==> config.mk <==
export PLATFORM = asap7
export DESIGN_NAME = updown_counter_driver
export DESIGN_NICKNAME = d
export VERILOG_FILES = /design/src/rtl/ttl_ctr_pkg.sv /design/src/rtl/updown_counter_driver.sv
export SDC_FILE = /design/constraint.sdc
export NUM_CORES = 1
export LEC_CHECK = 0
export ABC_AREA = 1
export BUFFER_PORTS_ARGS = -buffer_cell BUFx2_ASAP7_75t_R
export CORE_ASPECT_RATIO = 0.6
export CORE_MARGIN = 1.5
export CORE_UTILIZATION = 42
export CORNER = BC
export CTS_CLUSTER_DIAMETER = 10
export DETAILED_ROUTE_END_ITERATION = 7
export HOLD_SLACK_MARGIN = 2.0
export SYNTH_ARGS = -nofsm -noshare
export SYNTH_HDL_FRONTEND = slang
export SYNTH_SLANG_ARGS = --single-unit
==> constraint.sdc <==
# times in ps, capacitances in fF
create_clock -name clk -period 490 [get_ports clk]
set_input_delay 24.5 -clock clk [delete_from_list [all_inputs] [get_ports clk]]
set_output_delay 24.5 -clock clk [all_outputs]
set_load 0.5 [all_outputs]
==> src/rtl/ttl_ctr_pkg.sv <==
// Shared definitions for the 74AS867-style up/down counter command driver:
// op codes, FSM states, counter mode-select encodings and small decode helpers.
package ttl_ctr_pkg;

  localparam int WIDTH_DEF  = 8;
  localparam int STEP_W_DEF = 4;

  localparam logic [2:0] OP_CLR  = 3'd0;
  localparam logic [2:0] OP_LOAD = 3'd1;
  localparam logic [2:0] OP_INC  = 3'd2;
  localparam logic [2:0] OP_DEC  = 3'd3;
  localparam logic [2:0] OP_ADD  = 3'd4;
  localparam logic [2:0] OP_SUB  = 3'd5;

  localparam logic [1:0] MODE_CLR  = 2'b00;
  localparam logic [1:0] MODE_DOWN = 2'b01;
  localparam logic [1:0] MODE_LOAD = 2'b10;
  localparam logic [1:0] MODE_UP   = 2'b11;

  typedef enum logic [1:0] {
    ST_INIT  = 2'd0,
    ST_IDLE  = 2'd1,
    ST_EXEC  = 2'd2,
    ST_CHECK = 2'd3
  } state_e;

  function automatic logic op_legal(input logic [2:0] op);
    return op <= OP_SUB;
  endfunction

  function automatic logic op_counts(input logic [2:0] op);
    return (op == OP_INC) || (op == OP_DEC) || (op == OP_ADD) || (op == OP_SUB);
  endfunction

  // Hold (MODE_UP with enables high) is the safe choice for anything unlisted.
  function automatic logic [1:0] op_mode(input logic [2:0] op);
    case (op)
      OP_CLR:         return MODE_CLR;
      OP_LOAD:        return MODE_LOAD;
      OP_DEC, OP_SUB: return MODE_DOWN;
      default:        return MODE_UP;
    endcase
  endfunction

endpackage

==> src/rtl/updown_counter_driver.sv <==
// Drives an external 8-bit up/down counter one clock per step from valid/ready requests,
// keeping a shadow count, accumulating RCO wraps and checking Q readback at completion.
module updown_counter_driver
  import ttl_ctr_pkg::*;
#(
  parameter int WIDTH  = WIDTH_DEF,
  parameter int STEP_W = STEP_W_DEF
) (
  input  logic             clk,
  input  logic             rst,
  input  logic             req_valid,
  output logic             req_ready,
  input  logic [2:0]       req_op,
  input  logic [WIDTH-1:0] req_data,
  output logic             done,
  output logic             err,
  output logic             wrap,
  output logic [WIDTH-1:0] count,
  output logic             ctr_s1,
  output logic             ctr_s0,
  output logic             ctr_enp_n,
  output logic             ctr_ent_n,
  output logic [WIDTH-1:0] ctr_d,
  input  logic             ctr_rco_n,
  input  logic [WIDTH-1:0] ctr_q
);

  state_e              state_q;
  logic [2:0]          op_q;
  logic [WIDTH-1:0]    data_q;
  logic [STEP_W-1:0]   steps_q;
  logic                illegal_q;
  logic                wrap_acc_q;
  logic [WIDTH-1:0]    count_q;
  logic                done_q;
  logic                wrap_q;
  logic                ready_q;
  logic [1:0]          mode_q;
  logic                en_n_q;
  logic [WIDTH-1:0]    pin_d_q;

  logic [WIDTH-1:0]    count_d;
  logic [STEP_W-1:0]   req_steps_d;
  logic                wrap_acc_d;

  always_comb begin
    count_d = count_q;
    case (op_q)
      OP_CLR:         count_d = '0;
      OP_LOAD:        count_d = data_q;
      OP_INC, OP_ADD: count_d = count_q + WIDTH'(1);
      OP_DEC, OP_SUB: count_d = count_q - WIDTH'(1);
      default:        count_d = count_q;
    endcase
  end

  always_comb begin
    req_steps_d = STEP_W'(1);
    if ((req_op == OP_ADD) || (req_op == OP_SUB)) begin
      req_steps_d = req_data[STEP_W-1:0];
    end
  end

  // RCO is only meaningful while the counter is actually enabled to count.
  assign wrap_acc_d = wrap_acc_q | (op_counts(op_q) & ~ctr_rco_n);

  always_ff @(posedge clk) begin
    if (rst) begin
      state_q    <= ST_INIT;
      op_q       <= OP_CLR;
      data_q     <= '0;
      steps_q    <= '0;
      illegal_q  <= 1'b0;
      wrap_acc_q <= 1'b0;
      count_q    <= '0;
      done_q     <= 1'b0;
      wrap_q     <= 1'b0;
      ready_q    <= 1'b0;
      mode_q     <= MODE_CLR;
      en_n_q     <= 1'b1;
      pin_d_q    <= '0;
    end else begin
      done_q <= 1'b0;
      wrap_q <= 1'b0;
      case (state_q)
        ST_INIT: begin
          state_q <= ST_IDLE;
          ready_q <= 1'b1;
          mode_q  <= MODE_UP;
          en_n_q  <= 1'b1;
          pin_d_q <= '0;
        end
        ST_IDLE: begin
          if (req_valid && ready_q) begin
            ready_q   <= 1'b0;
            op_q      <= req_op;
            data_q    <= req_data;
            steps_q   <= req_steps_d;
            illegal_q <= ~op_legal(req_op);
            if (!op_legal(req_op) || (req_steps_d == '0)) begin
              state_q <= ST_CHECK;
              done_q  <= 1'b1;
              wrap_q  <= wrap_acc_q;
            end else begin
              state_q <= ST_EXEC;
              mode_q  <= op_mode(req_op);
              en_n_q  <= ~op_counts(req_op);
              pin_d_q <= (req_op == OP_LOAD) ? req_data : '0;
            end
          end
        end
        ST_EXEC: begin
          count_q <= count_d;
          steps_q <= steps_q - STEP_W'(1);
          if (steps_q == STEP_W'(1)) begin
            state_q    <= ST_CHECK;
            done_q     <= 1'b1;
            wrap_q     <= wrap_acc_d;
            wrap_acc_q <= 1'b0;
            mode_q     <= MODE_UP;
            en_n_q     <= 1'b1;
            pin_d_q    <= '0;
          end else begin
            wrap_acc_q <= wrap_acc_d;
          end
        end
        ST_CHECK: begin
          state_q <= ST_IDLE;
          ready_q <= 1'b1;
        end
        default: state_q <= ST_INIT;
      endcase
    end
  end

  // Readback must see Q after the final step's edge, so the compare is taken in the CHECK cycle.
  assign err       = done_q & (illegal_q | (ctr_q != count_q));
  assign done      = done_q;
  assign wrap      = wrap_q;
  assign count     = count_q;
  assign req_ready = ready_q;
  assign ctr_s1    = mode_q[1];
  assign ctr_s0    = mode_q[0];
  assign ctr_enp_n = en_n_q;
  assign ctr_ent_n = en_n_q;
  assign ctr_d     = pin_d_q;

endmodule

# --- Yosys cells after proc, flatten, opt, wreduce, memory -nomap -nowiden ---
# Index checks and enable logic that the tools add are counted.
classes:
  add_sub_neg: 3
  order_cmp: 1
  n_eq_ne: 18
  mux: 32
  n_bitwise: 7
  reduce_logical: 28
ops:
  columns: ["cell", "n"]
  rows:
  - ["$mux W8", 4]
  - ["$pmux W8 S4", 1]
  - ["$pmux W8 S3", 1]
  - ["$pmux W2 S3", 3]
  - ["$eq A3 B2 Y1 const B", 4]
  - ["$eq A3 B3 Y1 const B", 4]
  - ["$mux W1", 12]
  - ["$reduce_and A2 Y1", 5]
  - ["$add A8 B1 Y8 const B", 1]
  - ["$logic_or A1 B1 Y1", 8]
  - ["$mux W2", 4]
  - ["$mux W4", 2]
  - ["$ne A8 B8 Y1", 1]
  - ["$pmux W4 S2", 1]
  - ["$reduce_or A2 Y1", 4]
  - ["$sub A8 B1 Y8 const B", 1]
  - ["$eq A3 B1 Y1 const B", 2]
  - ["$logic_not A3 Y1", 2]
  - ["$ne A2 B2 Y1 const B", 3]
  - ["$pmux W1 S2", 3]
  - ["$eq A2 B2 Y1 const B", 2]
  - ["$eq A4 B1 Y1 const B", 1]
  - ["$logic_not A4 Y1", 1]
  - ["$reduce_and A4 Y1", 1]
  - ["other kinds (13)", 18]
word_totals:
  regBits: 41
  input_bits: 23
  output_inout_bits: 24
  word_cells: 102

# --- Logic depth before layout (Yosys ltp) ---
# Gate-level depths: netlist of run 1.
logic_depth:
  ltp_word: 8
  mapped_depth: 11
  mapped_depth_nobuf: 10

# --- Worst setup path before layout of run 1 ---
# Ideal clock, no wire load.
synth_timing:
  path_type: "flip-flop to flip-flop"
  start: "register op_q[2]"
  end: "register count_q[6], in the netlist count[6]"
  setup_ps: 15.4
  t_arrival_ps: 217.5
  slack_ps: 257.1
  stages_incl_launch_ff: 11
  path_buffers: 0
  path_cell_list: "DFFHQNx1 XOR2x2 NAND2x2 FAx1 NAND3x1 NOR2x1 NAND2x1 NAND2x1 AOI21x1 NAND2x1 AOI21x1"
synth_via:
  elab_chain_cells: 4
synth_lines:
  columns: ["element", "line_no", "rtl"]
  rows:
  - ["start, declared", "updown_counter_driver.sv:29", "logic [2:0] op_q;"]
  - ["start signal, assigned", "updown_counter_driver.sv:96", "op_q <= req_op;"]
  - ["$eq A3 B2 Y1 or $eq A3 B3 Y1 (tied branches)", "updown_counter_driver.sv:48", "case (op_q)"]
  - ["$reduce_or A2 Y1", "updown_counter_driver.sv:48", null]
  - ["$reduce_bool A4 Y1 (no source line)", null, null]
  - ["$reduce_and A2 Y1 (no source line)", null, null]
  - ["end signal, assigned", "updown_counter_driver.sv:113", "count_q <= count_d;"]
  - ["end, declared", "updown_counter_driver.sv:34", "logic [WIDTH-1:0] count_q;"]
# Several ways; a longest one is shown, not always the timed one.
# A chain may end at the register's enable or synchronous reset.

# --- Worst setup path after layout of run 1 ---
layout_timing:
  start: "register state_q[1]"
  end: "register illegal_q"
layout_via:
  elab_chain_cells: 2
layout_lines:
  columns: ["element", "line_no", "rtl"]
  rows:
  - ["start, declared", "updown_counter_driver.sv:28", "state_e state_q;"]
  - ["start signal, assigned", "updown_counter_driver.sv:69", "state_q <= ST_INIT;"]
  - ["start signal, assigned", "updown_counter_driver.sv:87", "state_q <= ST_IDLE;"]
  - ["start signal, assigned", "updown_counter_driver.sv:101", "state_q <= ST_CHECK;"]
  - ["$eq A2 B1 Y1", "updown_counter_driver.sv:85", "case (state_q)"]
  - ["$reduce_and A2 Y1 (no source line)", null, null]
  - ["end signal, assigned", "updown_counter_driver.sv:99", "illegal_q <= ~op_legal(req_op);"]
  - ["end, declared", "updown_counter_driver.sv:32", "logic illegal_q;"]
# No other way between the ends.

==> results.py, run 1 <==
metrics = {
    "synth": {
        "syn_nets": 342,
        "seq_area_frac_synth": 0.315,
        "synthDominantCellAreaShare": 0.315,
        "syn-cell-area_um2": 38.0,
        "dominantRegCellSynth": "DFFHQNx1_ASAP7_75t_R",
        "synth.top_cells.by_area": "DFFHQNx1_ASAP7_75t_R 31%, NOR2x1_ASAP7_75t_R 9.2%, AO21x1_ASAP7_75t_R 8.3%",
        "postSynthCellCount": 318,
        "netlist-cell-type-count": 31,
        "flip_flop_and_latch_count_after_synthesis": 41,
        "async_reset_ff_frac": 0,
        "synthesis.area_per_instance_um2": 0.120,
        "synth-warning-count": 1,
        "synth_largest_area_cell": "DFFHQNx1_ASAP7_75t_R",
    },
    "drt": {
        "drt_pre_antenna_iters": 3,
        "vias": 2706,
        "antenna_violating_nets_post_route": 0,
        "wire_per_inst_um": 1.79,
        "initialDrtViolationCount": 38,
        "drt_drc_violations_left": 0,
        "avgViaCountPerCell": 6.54,
        "wirelength_um": 741,
    },
    "timing": {
        "post-route-period-util": 0.534,
        "rsz0062_at_grt": "no",
        "slew_worst_pin_ps": 133,
        "max_transition_margin": 0.584,
        "report.final.setup_viol": 0,
        "min_period_ps": 262,
        "report.final.hold_viol_count": 0,
        "fmax_ghz": 3.82,
        "fin_skew_ps": 2.44,
        "timing.final.max_slew_violations": 0,
        "setup_total_neg_slack_ps": 0,
        "post-route-worst-setup-slack_ps": 228,
    },
    "critical_path": {
        "arrival_ps": 303,
        "startpoint_type": "flip-flop",
        "worst_setup_path_end_kind": "flip-flop",
        "timing_worst_setup_path_type": "flip-flop to flip-flop",
        "timing.critical_path.slowest_cell_delay_ps": 62,
        "path_common_cell": "INVx1_ASAP7_75t_R",
        "crit_required_ps": 531,
        "ordered_cell_list_for_the_critical_path": "INVx1 -> NOR2x1 -> AND3x1 -> INVx1 -> OA21x2 -> OA211x2",
        "critPathSlowestCell": "AND3x1_ASAP7_75t_R",
        "critical_path.max_fanout": 18,
    },
    "die": {
        "initial_utilization": 0.442,
        "design.die.area_um2": 158,
        "die_x_um": 15.3,
        "num_io_pins": 47,
        "floorplan.rows": 26,
        "core_area_um2": 86.1,
        "dieHeight_um": 10.4,
    },
    "grt": {
        "grt_first_pass_wirelength_um": 1220,
        "grt_pass1_vias": 2570,
        "overflow": 0,
        "gr-usage-all-layers": 0.0591,
        "grt_start_max_net_pins": 29,
    },
    "pwr": {
        "p_clk_frac": 0.233,
        "totalPowerFinal_w": 0.000325,
        "power_frac_comb": 0.294,
        "worst_ir_drop_vdd_mv": 1.72,
        "netSwitchingPower_w": 0.000105,
        "internal_power_w": 0.000220,
        "power.static_leakage_nw": 25.7,
        "power_density_nw_per_um2": 7580,
        "p_seq_frac": 0.473,
        "fraction_of_power_spent_switching_nets": 0.323,
    },
    "layout": {
        "layout.cells.most_common_list": "51 x INVx1_ASAP7_75t_R, 50 x BUFx2_ASAP7_75t_R, 41 x DFFHQNx1_ASAP7_75t_R, 40 x NOR2x1_ASAP7_75t_R, 36 x AO21x1_ASAP7_75t_R",
        "num_antenna_cells": 0,
        "register_area_um2": 12.0,
        "layout.core_utilization": 0.499,
        "num-fill-cells": 467,
        "final_nets": 385,
        "area_growth_syn_to_layout_pct": 12.9,
        "multiInputGateArea_um2": 22.7,
        "layout.cells.most_common": "INVx1_ASAP7_75t_R",
        "layout_cell_share_with_drive_strength_beyond_1": 0.293,
    },
    "clock_tree": {
        "cts_htree_levels": 2,
        "post_cts_resize_count": 0,
        "clockRootBuffer": "BUFx4_ASAP7_75t_R",
        "post-cts-setup-buffers": 0,
        "clock_sinks": 41,
        "worst_skew_pair.late_latency_ps": 43,
        "ctsHoldBuffers": 3,
        "cts_tree": "built",
        "cts_buffers": 5,
        "clk_transition_reported_paths_ps": 18,
        "cts_buffer_depth": 2,
    },
    "flow_run": {
        "maximum_capacitance_violations": 0,
    },
    "placement": {
        "place_congestion": 0.537,
        "io_buffer_count": 46,
        "placement.setup.worst_slack_ps": 224,
        "place.detailed.hpwl_um": 591,
    },
    "hold_path": {
        "timing.hold.worst.class": "input pin to flip-flop",
    },
    "outcome": {
        "status": "finished clean",
    },
}
[layout make-up]
class,count,share of cell area
Multi-Input combinational cell,210,0.528
Sequential cell,41,0.279
Timing Repair Buffer,49,0.0832
Inverter,54,0.0564
Tap cell,52,0.0353
Clock buffer,7,0.0163
Clock inverter,1,0.00170
[synthesized netlist by cell type, types with 2 or more instances]
cell and count:
AND2x2_ASAP7_75t_R 4, AND3x1_ASAP7_75t_R 7, AND4x1_ASAP7_75t_R 3, AND5x1_ASAP7_75t_R 2
AO21x1_ASAP7_75t_R 36, AOI21x1_ASAP7_75t_R 21, AOI221x1_ASAP7_75t_R 3, BUFx2_ASAP7_75t_R 12
DFFHQNx1_ASAP7_75t_R 41, INVx1_ASAP7_75t_R 51, INVx2_ASAP7_75t_R 2, NAND2x1_ASAP7_75t_R 20
NAND2x2_ASAP7_75t_R 3, NAND3x1_ASAP7_75t_R 9, NOR2x1_ASAP7_75t_R 40, OA211x2_ASAP7_75t_R 5
OA21x2_ASAP7_75t_R 18, OAI21x1_ASAP7_75t_R 14, OR4x1_ASAP7_75t_R 2, XOR2x2_ASAP7_75t_R 14
[path summary, 6_finish.rpt]
path	start	end	slack [ps]	cells after the start
setup reg to reg	state_q[1]	illegal_q	228	6
hold reg to reg	data_q[6]	data_q[6]	36	1
setup / recovery	state_q[1]	illegal_q	228	6
hold / removal	req_data[7]	data_q[7]	7	4
[through the flow]
| stage | instance area, µm² | hold WS, ps | cells |
|---|---|---|---|
| final | 42.9 | 7.10 | 414 |
| after global routing | 42.9 | 6.70 | 414 |
| after CTS | 42.9 | 5.93 | 414 |
| after detailed placement | 41.9 | 36.1 | 403 |
| after global placement | 41.9 | 36.2 | 403 |
| after floorplan | 38.0 | 30.1 | 318 |
[layer usage]
layer,track usage,up-vias,wire length [µm]
M1,-,1119,-
M7,0,-,0
M3,0.0905,126,294
M4,0.0287,38,67
M2,0.156,1423,345
M5,0.0174,0,33
M6,0,0,0
[state kept, by name, indices dropped and copies added, names as in the netlist]
signal / count
state_q: 2
illegal_q: 1
ctr_enp_n: 1
ctr_d: 8
wrap: 1
count: 8
op_q: 3
req_ready: 1
data_q: 8
wrap_acc_q: 1
done: 1
steps_q: 4
mode_q: 2
[critical path: cells and delay by family (launching register included)]
family / cells / cell delay (ps)
DFF: 1 / 43
buffers and inverters: 2 / 73
and+or+nand+nor: 2 / 86
AOI/OAI and AO/OA: 2 / 54
[power groups by stage]
| stage | Clock [W] | Combinational, W | Sequential [W] |
|---|---|---|---|
| floorplan | 0 | 0.0000782 | 0.000157 |
| global placement | 0 | 0.0000955 | 0.000158 |
| detailed placement | 0 | 0.0000955 | 0.000159 |
| CTS | 0.0000778 | 0.0000962 | 0.000154 |
| global route | 0.0000807 | 0.000101 | 0.000154 |
| finish | 0.0000757 | 0.0000957 | 0.000154 |
[cells by family after synthesis]
group,count (synthesis),share of synthesized area
AOI/OAI and AO/OA,100,0.280
and+or+nand+nor,93,0.243
buffers and inverters,67,0.0890
DFF,41,0.315
xor gates and xnor gates,16,0.0679
adders and majority gates,1,0.00537
No activity file was read; power rests on OpenSTA's default activity.
==> run 2, diff against run 1 <==
==> constraint.sdc (replaced) <==
# times in ps, capacitances in fF
create_clock -name clk -period 270 [get_ports clk]
set_input_delay 13.5 -clock clk [delete_from_list [all_inputs] [get_ports clk]]
set_output_delay 13.5 -clock clk [all_outputs]
set_load 0.5 [all_outputs]
==> run 2 against run 1 <==
Final area rose by 4.3%. Non-clock buffer count rose by 18. Clock power rose by 150%. Sequential share of layout area fell by 1.2 points. Global-route usage up 0.10 points. Worst hold slack got worse by 3.3 ps. Cell count grew 4.3%. Clock-buffer cell count unchanged.
==> results.py, run 2 (synthesis gave the netlist of run 1 again) <==
metrics = {
    "clock_tree": {
        "cts_htree_levels": 2,
        "cts_buffer_depth": 2,
        "cts_buffers": 5,
        "clk_transition_reported_paths_ps": 19,
        "post-cts-setup-buffers": 0,
        "post_cts_resize_count": 0,
        "clock_sinks": 41,
        "clockRootBuffer": "BUFx4_ASAP7_75t_R",
        "cts_tree": "built",
        "ctsHoldBuffers": 13,
        "worst_skew_pair.late_latency_ps": 43,
    },
    "hold_path": {
        "timing.hold.worst.class": "input pin to flip-flop",
        "worstHoldStart": "req_op[1]",
    },
    "timing": {
        "max_transition_margin": 0.721,
        "min_period_ps": 236,
        "report.final.hold_viol_count": 0,
        "post-route-period-util": 0.873,
        "fmax_ghz": 4.24,
        "setup_total_neg_slack_ps": 0,
        "post-route-worst-setup-slack_ps": 34.3,
        "fin_skew_ps": 2.22,
        "rsz0062_at_grt": "no",
        "hold_ws_ps": 3.85,
        "slew_worst_pin_ps": 89.2,
        "timing.final.max_slew_violations": 0,
        "report.final.setup_viol": 0,
    },
    "critical_path": {
        "arrival_ps": 271,
        "timing_worst_setup_path_type": "flip-flop to flip-flop",
        "path_common_cell": "NAND2x1_ASAP7_75t_R",
        "startpoint_type": "flip-flop",
        "r2r-start": "op_q[0]",
        "ordered_cell_list_for_the_critical_path": "INVx2 -> NAND2x2 -> FAx1 -> NAND3x1 -> NOR2x1 -> NAND2x1 -> NAND2x1 -> AOI21x1 -> NAND2x1 -> AOI21x1",
        "worst_setup_path_end_kind": "flip-flop",
        "worstPathBufferInverterCount": 1,
        "critical_path.max_fanout": 8,
        "crit_start": "op_q[0]",
        "timing.critical_path.max_delay_family": "simple AND/OR/NAND/NOR gates",
        "crit_required_ps": 305,
        "timing.critical_path.slowest_cell_delay_ps": 57,
        "critPathSlowestCell": "DFFHQNx1_ASAP7_75t_R",
    },
    "drt": {
        "initialDrtViolationCount": 61,
        "drt_pre_antenna_iters": 2,
        "antenna_violating_nets_post_route": 0,
        "drt_drc_violations_left": 0,
        "wirelength_um": 763,
        "avgViaCountPerCell": 6.49,
        "wire_per_inst_um": 1.77,
        "vias": 2805,
    },
    "placement": {
        "place.detailed.hpwl_um": 601,
        "place_congestion": 0.550,
        "io_buffer_count": 46,
        "placement.setup.worst_slack_ps": 33.3,
        "placed_cells": 411,
    },
    "grt": {
        "grt_start_max_net_pins": 29,
        "grt_pass1_vias": 2576,
        "gr-usage-all-layers": 0.0601,
        "grt_first_pass_wirelength_um": 1240,
        "overflow": 0,
    },
    "layout": {
        "num_antenna_cells": 0,
        "instances_no_fill": 432,
        "area_growth_syn_to_layout_pct": 17.8,
        "layout_cell_share_with_drive_strength_beyond_1": 0.326,
        "final_nets": 403,
        "num-fill-cells": 487,
        "layout.core_utilization": 0.520,
        "layout.cells.most_common": "BUFx2_ASAP7_75t_R",
        "layout.cells.most_common_list": "59 x BUFx2_ASAP7_75t_R, 51 x INVx1_ASAP7_75t_R, 41 x DFFHQNx1_ASAP7_75t_R, 40 x NOR2x1_ASAP7_75t_R, 36 x AO21x1_ASAP7_75t_R",
    },
    "die": {
        "floorplan.rows": 26,
        "design.die.area_um2": 158,
        "initial_utilization": 0.442,
        "dieHeight_um": 10.4,
        "core_area_um2": 86.1,
        "die_x_um": 15.3,
        "num_io_pins": 47,
    },
    "flow_run": {
        "maximum_capacitance_violations": 0,
    },
    "outcome": {
        "status": "finished clean",
    },
    "pwr": {
        "power_density_nw_per_um2": 14500,
        "worst_ir_drop_vdd_mv": 3.54,
        "power.static_leakage_nw": 27.5,
    },
}
==> run 2: layer usage <==
| layer | routed length (µm) | part of all wire | track usage | vias to the layer above |
|---|---|---|---|---|
| M4 | 50 | 0.066 | 0.0206 | 37 |
| M2 | 372 | 0.49 | 0.162 | 1507 |
| M6 | 0 | 0 | 0 | 0 |
| M5 | 37 | 0.048 | 0.0220 | 0 |
| M7 | 0 | 0 | 0 | - |
| M1 | - | - | - | 1153 |
| M3 | 302 | 0.40 | 0.0924 | 108 |
==> run 2: tightest hold or removal path, stage by stage <==
cell,delay (ps)
BUFx2_ASAP7_75t_R,15
OA21x2_ASAP7_75t_R,19
OA21x2_ASAP7_75t_R,12
==> run 2: report_power, final <==
part / total [W] / switching (W) / internal, W
logic: 0.000183 / 0.0000990 / 0.0000841
registers: 0.000278 / 0.0000167 / 0.000262
clock network: 0.000186 / 0.0000818 / 0.000104
total: 0.000648 / 0.000198 / 0.000450
==> run 2: layout make-up <==
class,count,area [µm²],area share
inverters,54,2.42,0.0541
clock buffers,7,1.06,0.0238
well taps,52,1.52,0.0339
clock inverters,1,0.0729,0.00163
repair buffers,67,5.06,0.113
multi-input cells,210,22.7,0.507
flip-flops and latches,41,12.0,0.267
==> run 2: per-stage QoR <==
step           instance area (µm²)  power, W
6_report                      44.8  0.000648
2_1_floorplan                 38.0  0.000426
4_1_cts                       44.8  0.000651
3_3_place_gp                  42.7  0.000467
5_1_grt                       44.8  0.000668
3_5_place_dp                  42.7  0.000467
==> run 2: path summary, 6_finish.rpt <==
path                            slack [ps]  cells past startpoint         to
worst max-delay path                    34                     10   count[6]
worst min-delay path                     4                      3    op_q[1]
worst min register to register          36                      1  data_q[7]
worst max register to register          34                     10   count[6]
==> run 3, diff against run 2 <==
--- a/config.mk
+++ b/config.mk
@@ -14,6 +14,7 @@
 export CTS_CLUSTER_DIAMETER = 10
 export DETAILED_ROUTE_END_ITERATION = 7
 export HOLD_SLACK_MARGIN = 2.0
+export PLACE_DENSITY = 0.64
 export SYNTH_ARGS = -nofsm -noshare
 export SYNTH_HDL_FRONTEND = slang
 export SYNTH_SLANG_ARGS = --single-unit
==> run 3 against run 2 <==
Critical path depth unchanged. Clock skew decreased by 0.29 ps. Clock power down 26%. Clock-buffer cell count unchanged. Global-route usage shrank 0.15 points. Register-to-register slack better by 2 ps. Setup slack better by 2.0 ps. Largest cell class unchanged. Largest power group unchanged.
==> results.py, run 3 (synthesis gave the netlist of run 1 again) <==
metrics = {
    "outcome": {
        "status": "finished clean",
    },
    "drt": {
        "drt_drc_violations_left": 0,
        "antenna_violating_nets_post_route": 0,
        "wire_per_inst_um": 1.75,
        "drt_pre_antenna_iters": 2,
        "m3_length_um": 302,
        "avgViaCountPerCell": 6.52,
        "drt-m2-wl_um": 359,
        "detailroute.wirelength.m4_um": 52,
        "initialDrtViolationCount": 47,
        "vias": 2803,
        "wirelength_um": 752,
    },
    "die": {
        "core_area_um2": 86.1,
        "initial_utilization": 0.442,
        "dieHeight_um": 10.4,
        "floorplan.rows": 26,
        "num_io_pins": 47,
        "design.die.area_um2": 158,
        "die_x_um": 15.3,
    },
    "critical_path": {
        "critical_path.max_fanout": 8,
        "startpoint_type": "flip-flop",
        "worst_setup_path_end_kind": "flip-flop",
        "reg2reg_to": "count[6]",
        "timing_worst_setup_path_type": "flip-flop to flip-flop",
        "reg2reg_setup_slack_ps": 36,
        "crit_start": "op_q[0]",
        "cp-endpoint": "count[6]",
        "arrival_ps": 269,
        "path_common_cell": "NAND2x1_ASAP7_75t_R",
        "ordered_cell_list_for_the_critical_path": "INVx2 -> NAND2x2 -> FAx1 -> NAND3x1 -> NOR2x1 -> NAND2x1 -> NAND2x1 -> AOI21x1 -> NAND2x1 -> AOI21x1",
        "r2r-start": "op_q[0]",
        "timing.critical_path.max_delay_family": "simple AND/OR/NAND/NOR gates",
        "ff2ff_path_depth": 10,
        "worstSetupPathDepth": 10,
        "crit_required_ps": 305,
        "worstPathBufferInverterCount": 1,
        "timing.critical_path.slowest_cell_delay_ps": 57,
        "critPathSlowestCell": "DFFHQNx1_ASAP7_75t_R",
    },
    "timing": {
        "fin_skew_ps": 1.93,
        "post-route-worst-setup-slack_ps": 36.3,
        "timing.final.max_slew_violations": 0,
        "min_period_ps": 234,
        "max_transition_margin": 0.751,
        "slew_worst_pin_ps": 79.5,
        "hold_ws_ps": 2.51,
        "post-route-period-util": 0.866,
        "report.final.hold_viol_count": 0,
        "rsz0062_at_grt": "no",
        "setup_total_neg_slack_ps": 0,
        "fmax_ghz": 4.28,
        "report.final.setup_viol": 0,
    },
    "layout": {
        "instances_no_fill": 430,
        "num-fill-cells": 484,
        "area_growth_syn_to_layout_pct": 16.3,
        "final_nets": 401,
        "layout_cell_share_with_drive_strength_beyond_1": 0.323,
        "layout.cells.most_common": "BUFx2_ASAP7_75t_R",
        "num_antenna_cells": 0,
        "layout.cells.most_common_list": "58 x BUFx2_ASAP7_75t_R, 51 x INVx1_ASAP7_75t_R, 41 x DFFHQNx1_ASAP7_75t_R, 40 x NOR2x1_ASAP7_75t_R, 36 x AO21x1_ASAP7_75t_R",
    },
    "clock_tree": {
        "cts_buffer_depth": 2,
        "clockRootBuffer": "BUFx4_ASAP7_75t_R",
        "post-cts-setup-buffers": 0,
        "cts_buffers": 5,
        "clock_sinks": 41,
        "clk_transition_reported_paths_ps": 18,
        "cts_tree": "built",
        "cts_htree_levels": 2,
        "worst_skew_pair.late_latency_ps": 42,
    },
    "pwr": {
        "power_density_nw_per_um2": 13500,
        "worst_ir_drop_vdd_mv": 3.10,
        "power.static_leakage_nw": 26.9,
    },
    "flow_run": {
        "maximum_capacitance_violations": 0,
    },
    "grt": {
        "gr-usage-all-layers": 0.0586,
        "grt_pass1_vias": 2670,
        "grt_first_pass_wirelength_um": 1220,
        "grt_start_max_net_pins": 28,
        "overflow": 0,
    },
    "placement": {
        "place.detailed.hpwl_um": 594,
        "io_buffer_count": 46,
        "placement.setup.worst_slack_ps": 35.6,
        "placed_cells": 411,
        "place_congestion": 0.544,
    },
    "hold_path": {
        "worstHoldStart": "ctr_rco_n",
        "timing.hold.worst.class": "input pin to flip-flop",
    },
}
-- run 3: cell count changes in the layout (fill, tap and decap cells not counted) --
cell                before  now
BUFx2_ASAP7_75t_R       59   58
BUFx24_ASAP7_75t_R       1    0
BUFx3_ASAP7_75t_R        7    8
BUFx6f_ASAP7_75t_R       1    0
-- run 3: per-stage QoR --
stage / total power [W] / instance area (µm²) / util
floorplan: 0.000426 / 38.0 / -
global placement: 0.000463 / 42.6 / 0.495
CTS: 0.000599 / 44.2 / 0.514
finish: 0.000595 / 44.2 / 0.514
detailed placement: 0.000464 / 42.6 / 0.495
global route: 0.000615 / 44.2 / 0.514
-- run 3: what timing repair did --
item / in CTS / in global routing
hold buffers: 11 / 0
hold endpoints to repair: 16 / 0
gates resized for setup: 0 / 0
-- run 3: cell type report --
class	instances	area, µm²	area share
multi-input combinational	210	22.7	0.513
inverter	54	2.42	0.0548
timing repair buffer	65	4.86	0.110
tap	52	1.52	0.0343
clock inverter	1	0.0729	0.00165
sequential	41	12.0	0.271
clock buffer	7	0.700	0.0158
-- run 3: metal layers --
| metal | GRT usage | vias to the layer above | part of all wire |
|---|---|---|---|
| M6 | 0 | 0 | 0 |
| M4 | 0.0216 | 37 | 0.069 |
| M5 | 0.0200 | 0 | 0.049 |
| M2 | 0.153 | 1493 | 0.48 |
| M3 | 0.0935 | 123 | 0.40 |
| M1 | - | 1150 | - |
| M7 | 0 | - | 0 |
-- run 3: worst min path at each step --
| stage | slack [ps] | to | cells after the start |
|---|---|---|---|
| floorplan | 19 | data_q[1] | 1 |
| global route | 3 | req_ready | 4 |
| global placement | 34 | data_q[1] | 2 |
| detailed placement | 34 | data_q[1] | 2 |
| finish | 3 | wrap | 4 |
| CTS | 2 | req_ready | 4 |
-- run 3: tightest hold or removal path, delay by kind of cell --
family / cells / cell delay, ps
and+or+nand+nor: 2 / 20
AOI/OAI and AO/OA: 1 / 14
buffers and inverters: 1 / 10
-- run 3: report_power, final --
| part | internal (W) | switching [W] | leakage [nW] |
|---|---|---|---|
| sequential | 0.000262 | 0.0000167 | 6.66 |
| combinational | 0.0000812 | 0.0000979 | 19.7 |
| clock | 0.0000601 | 0.0000775 | 0.560 |
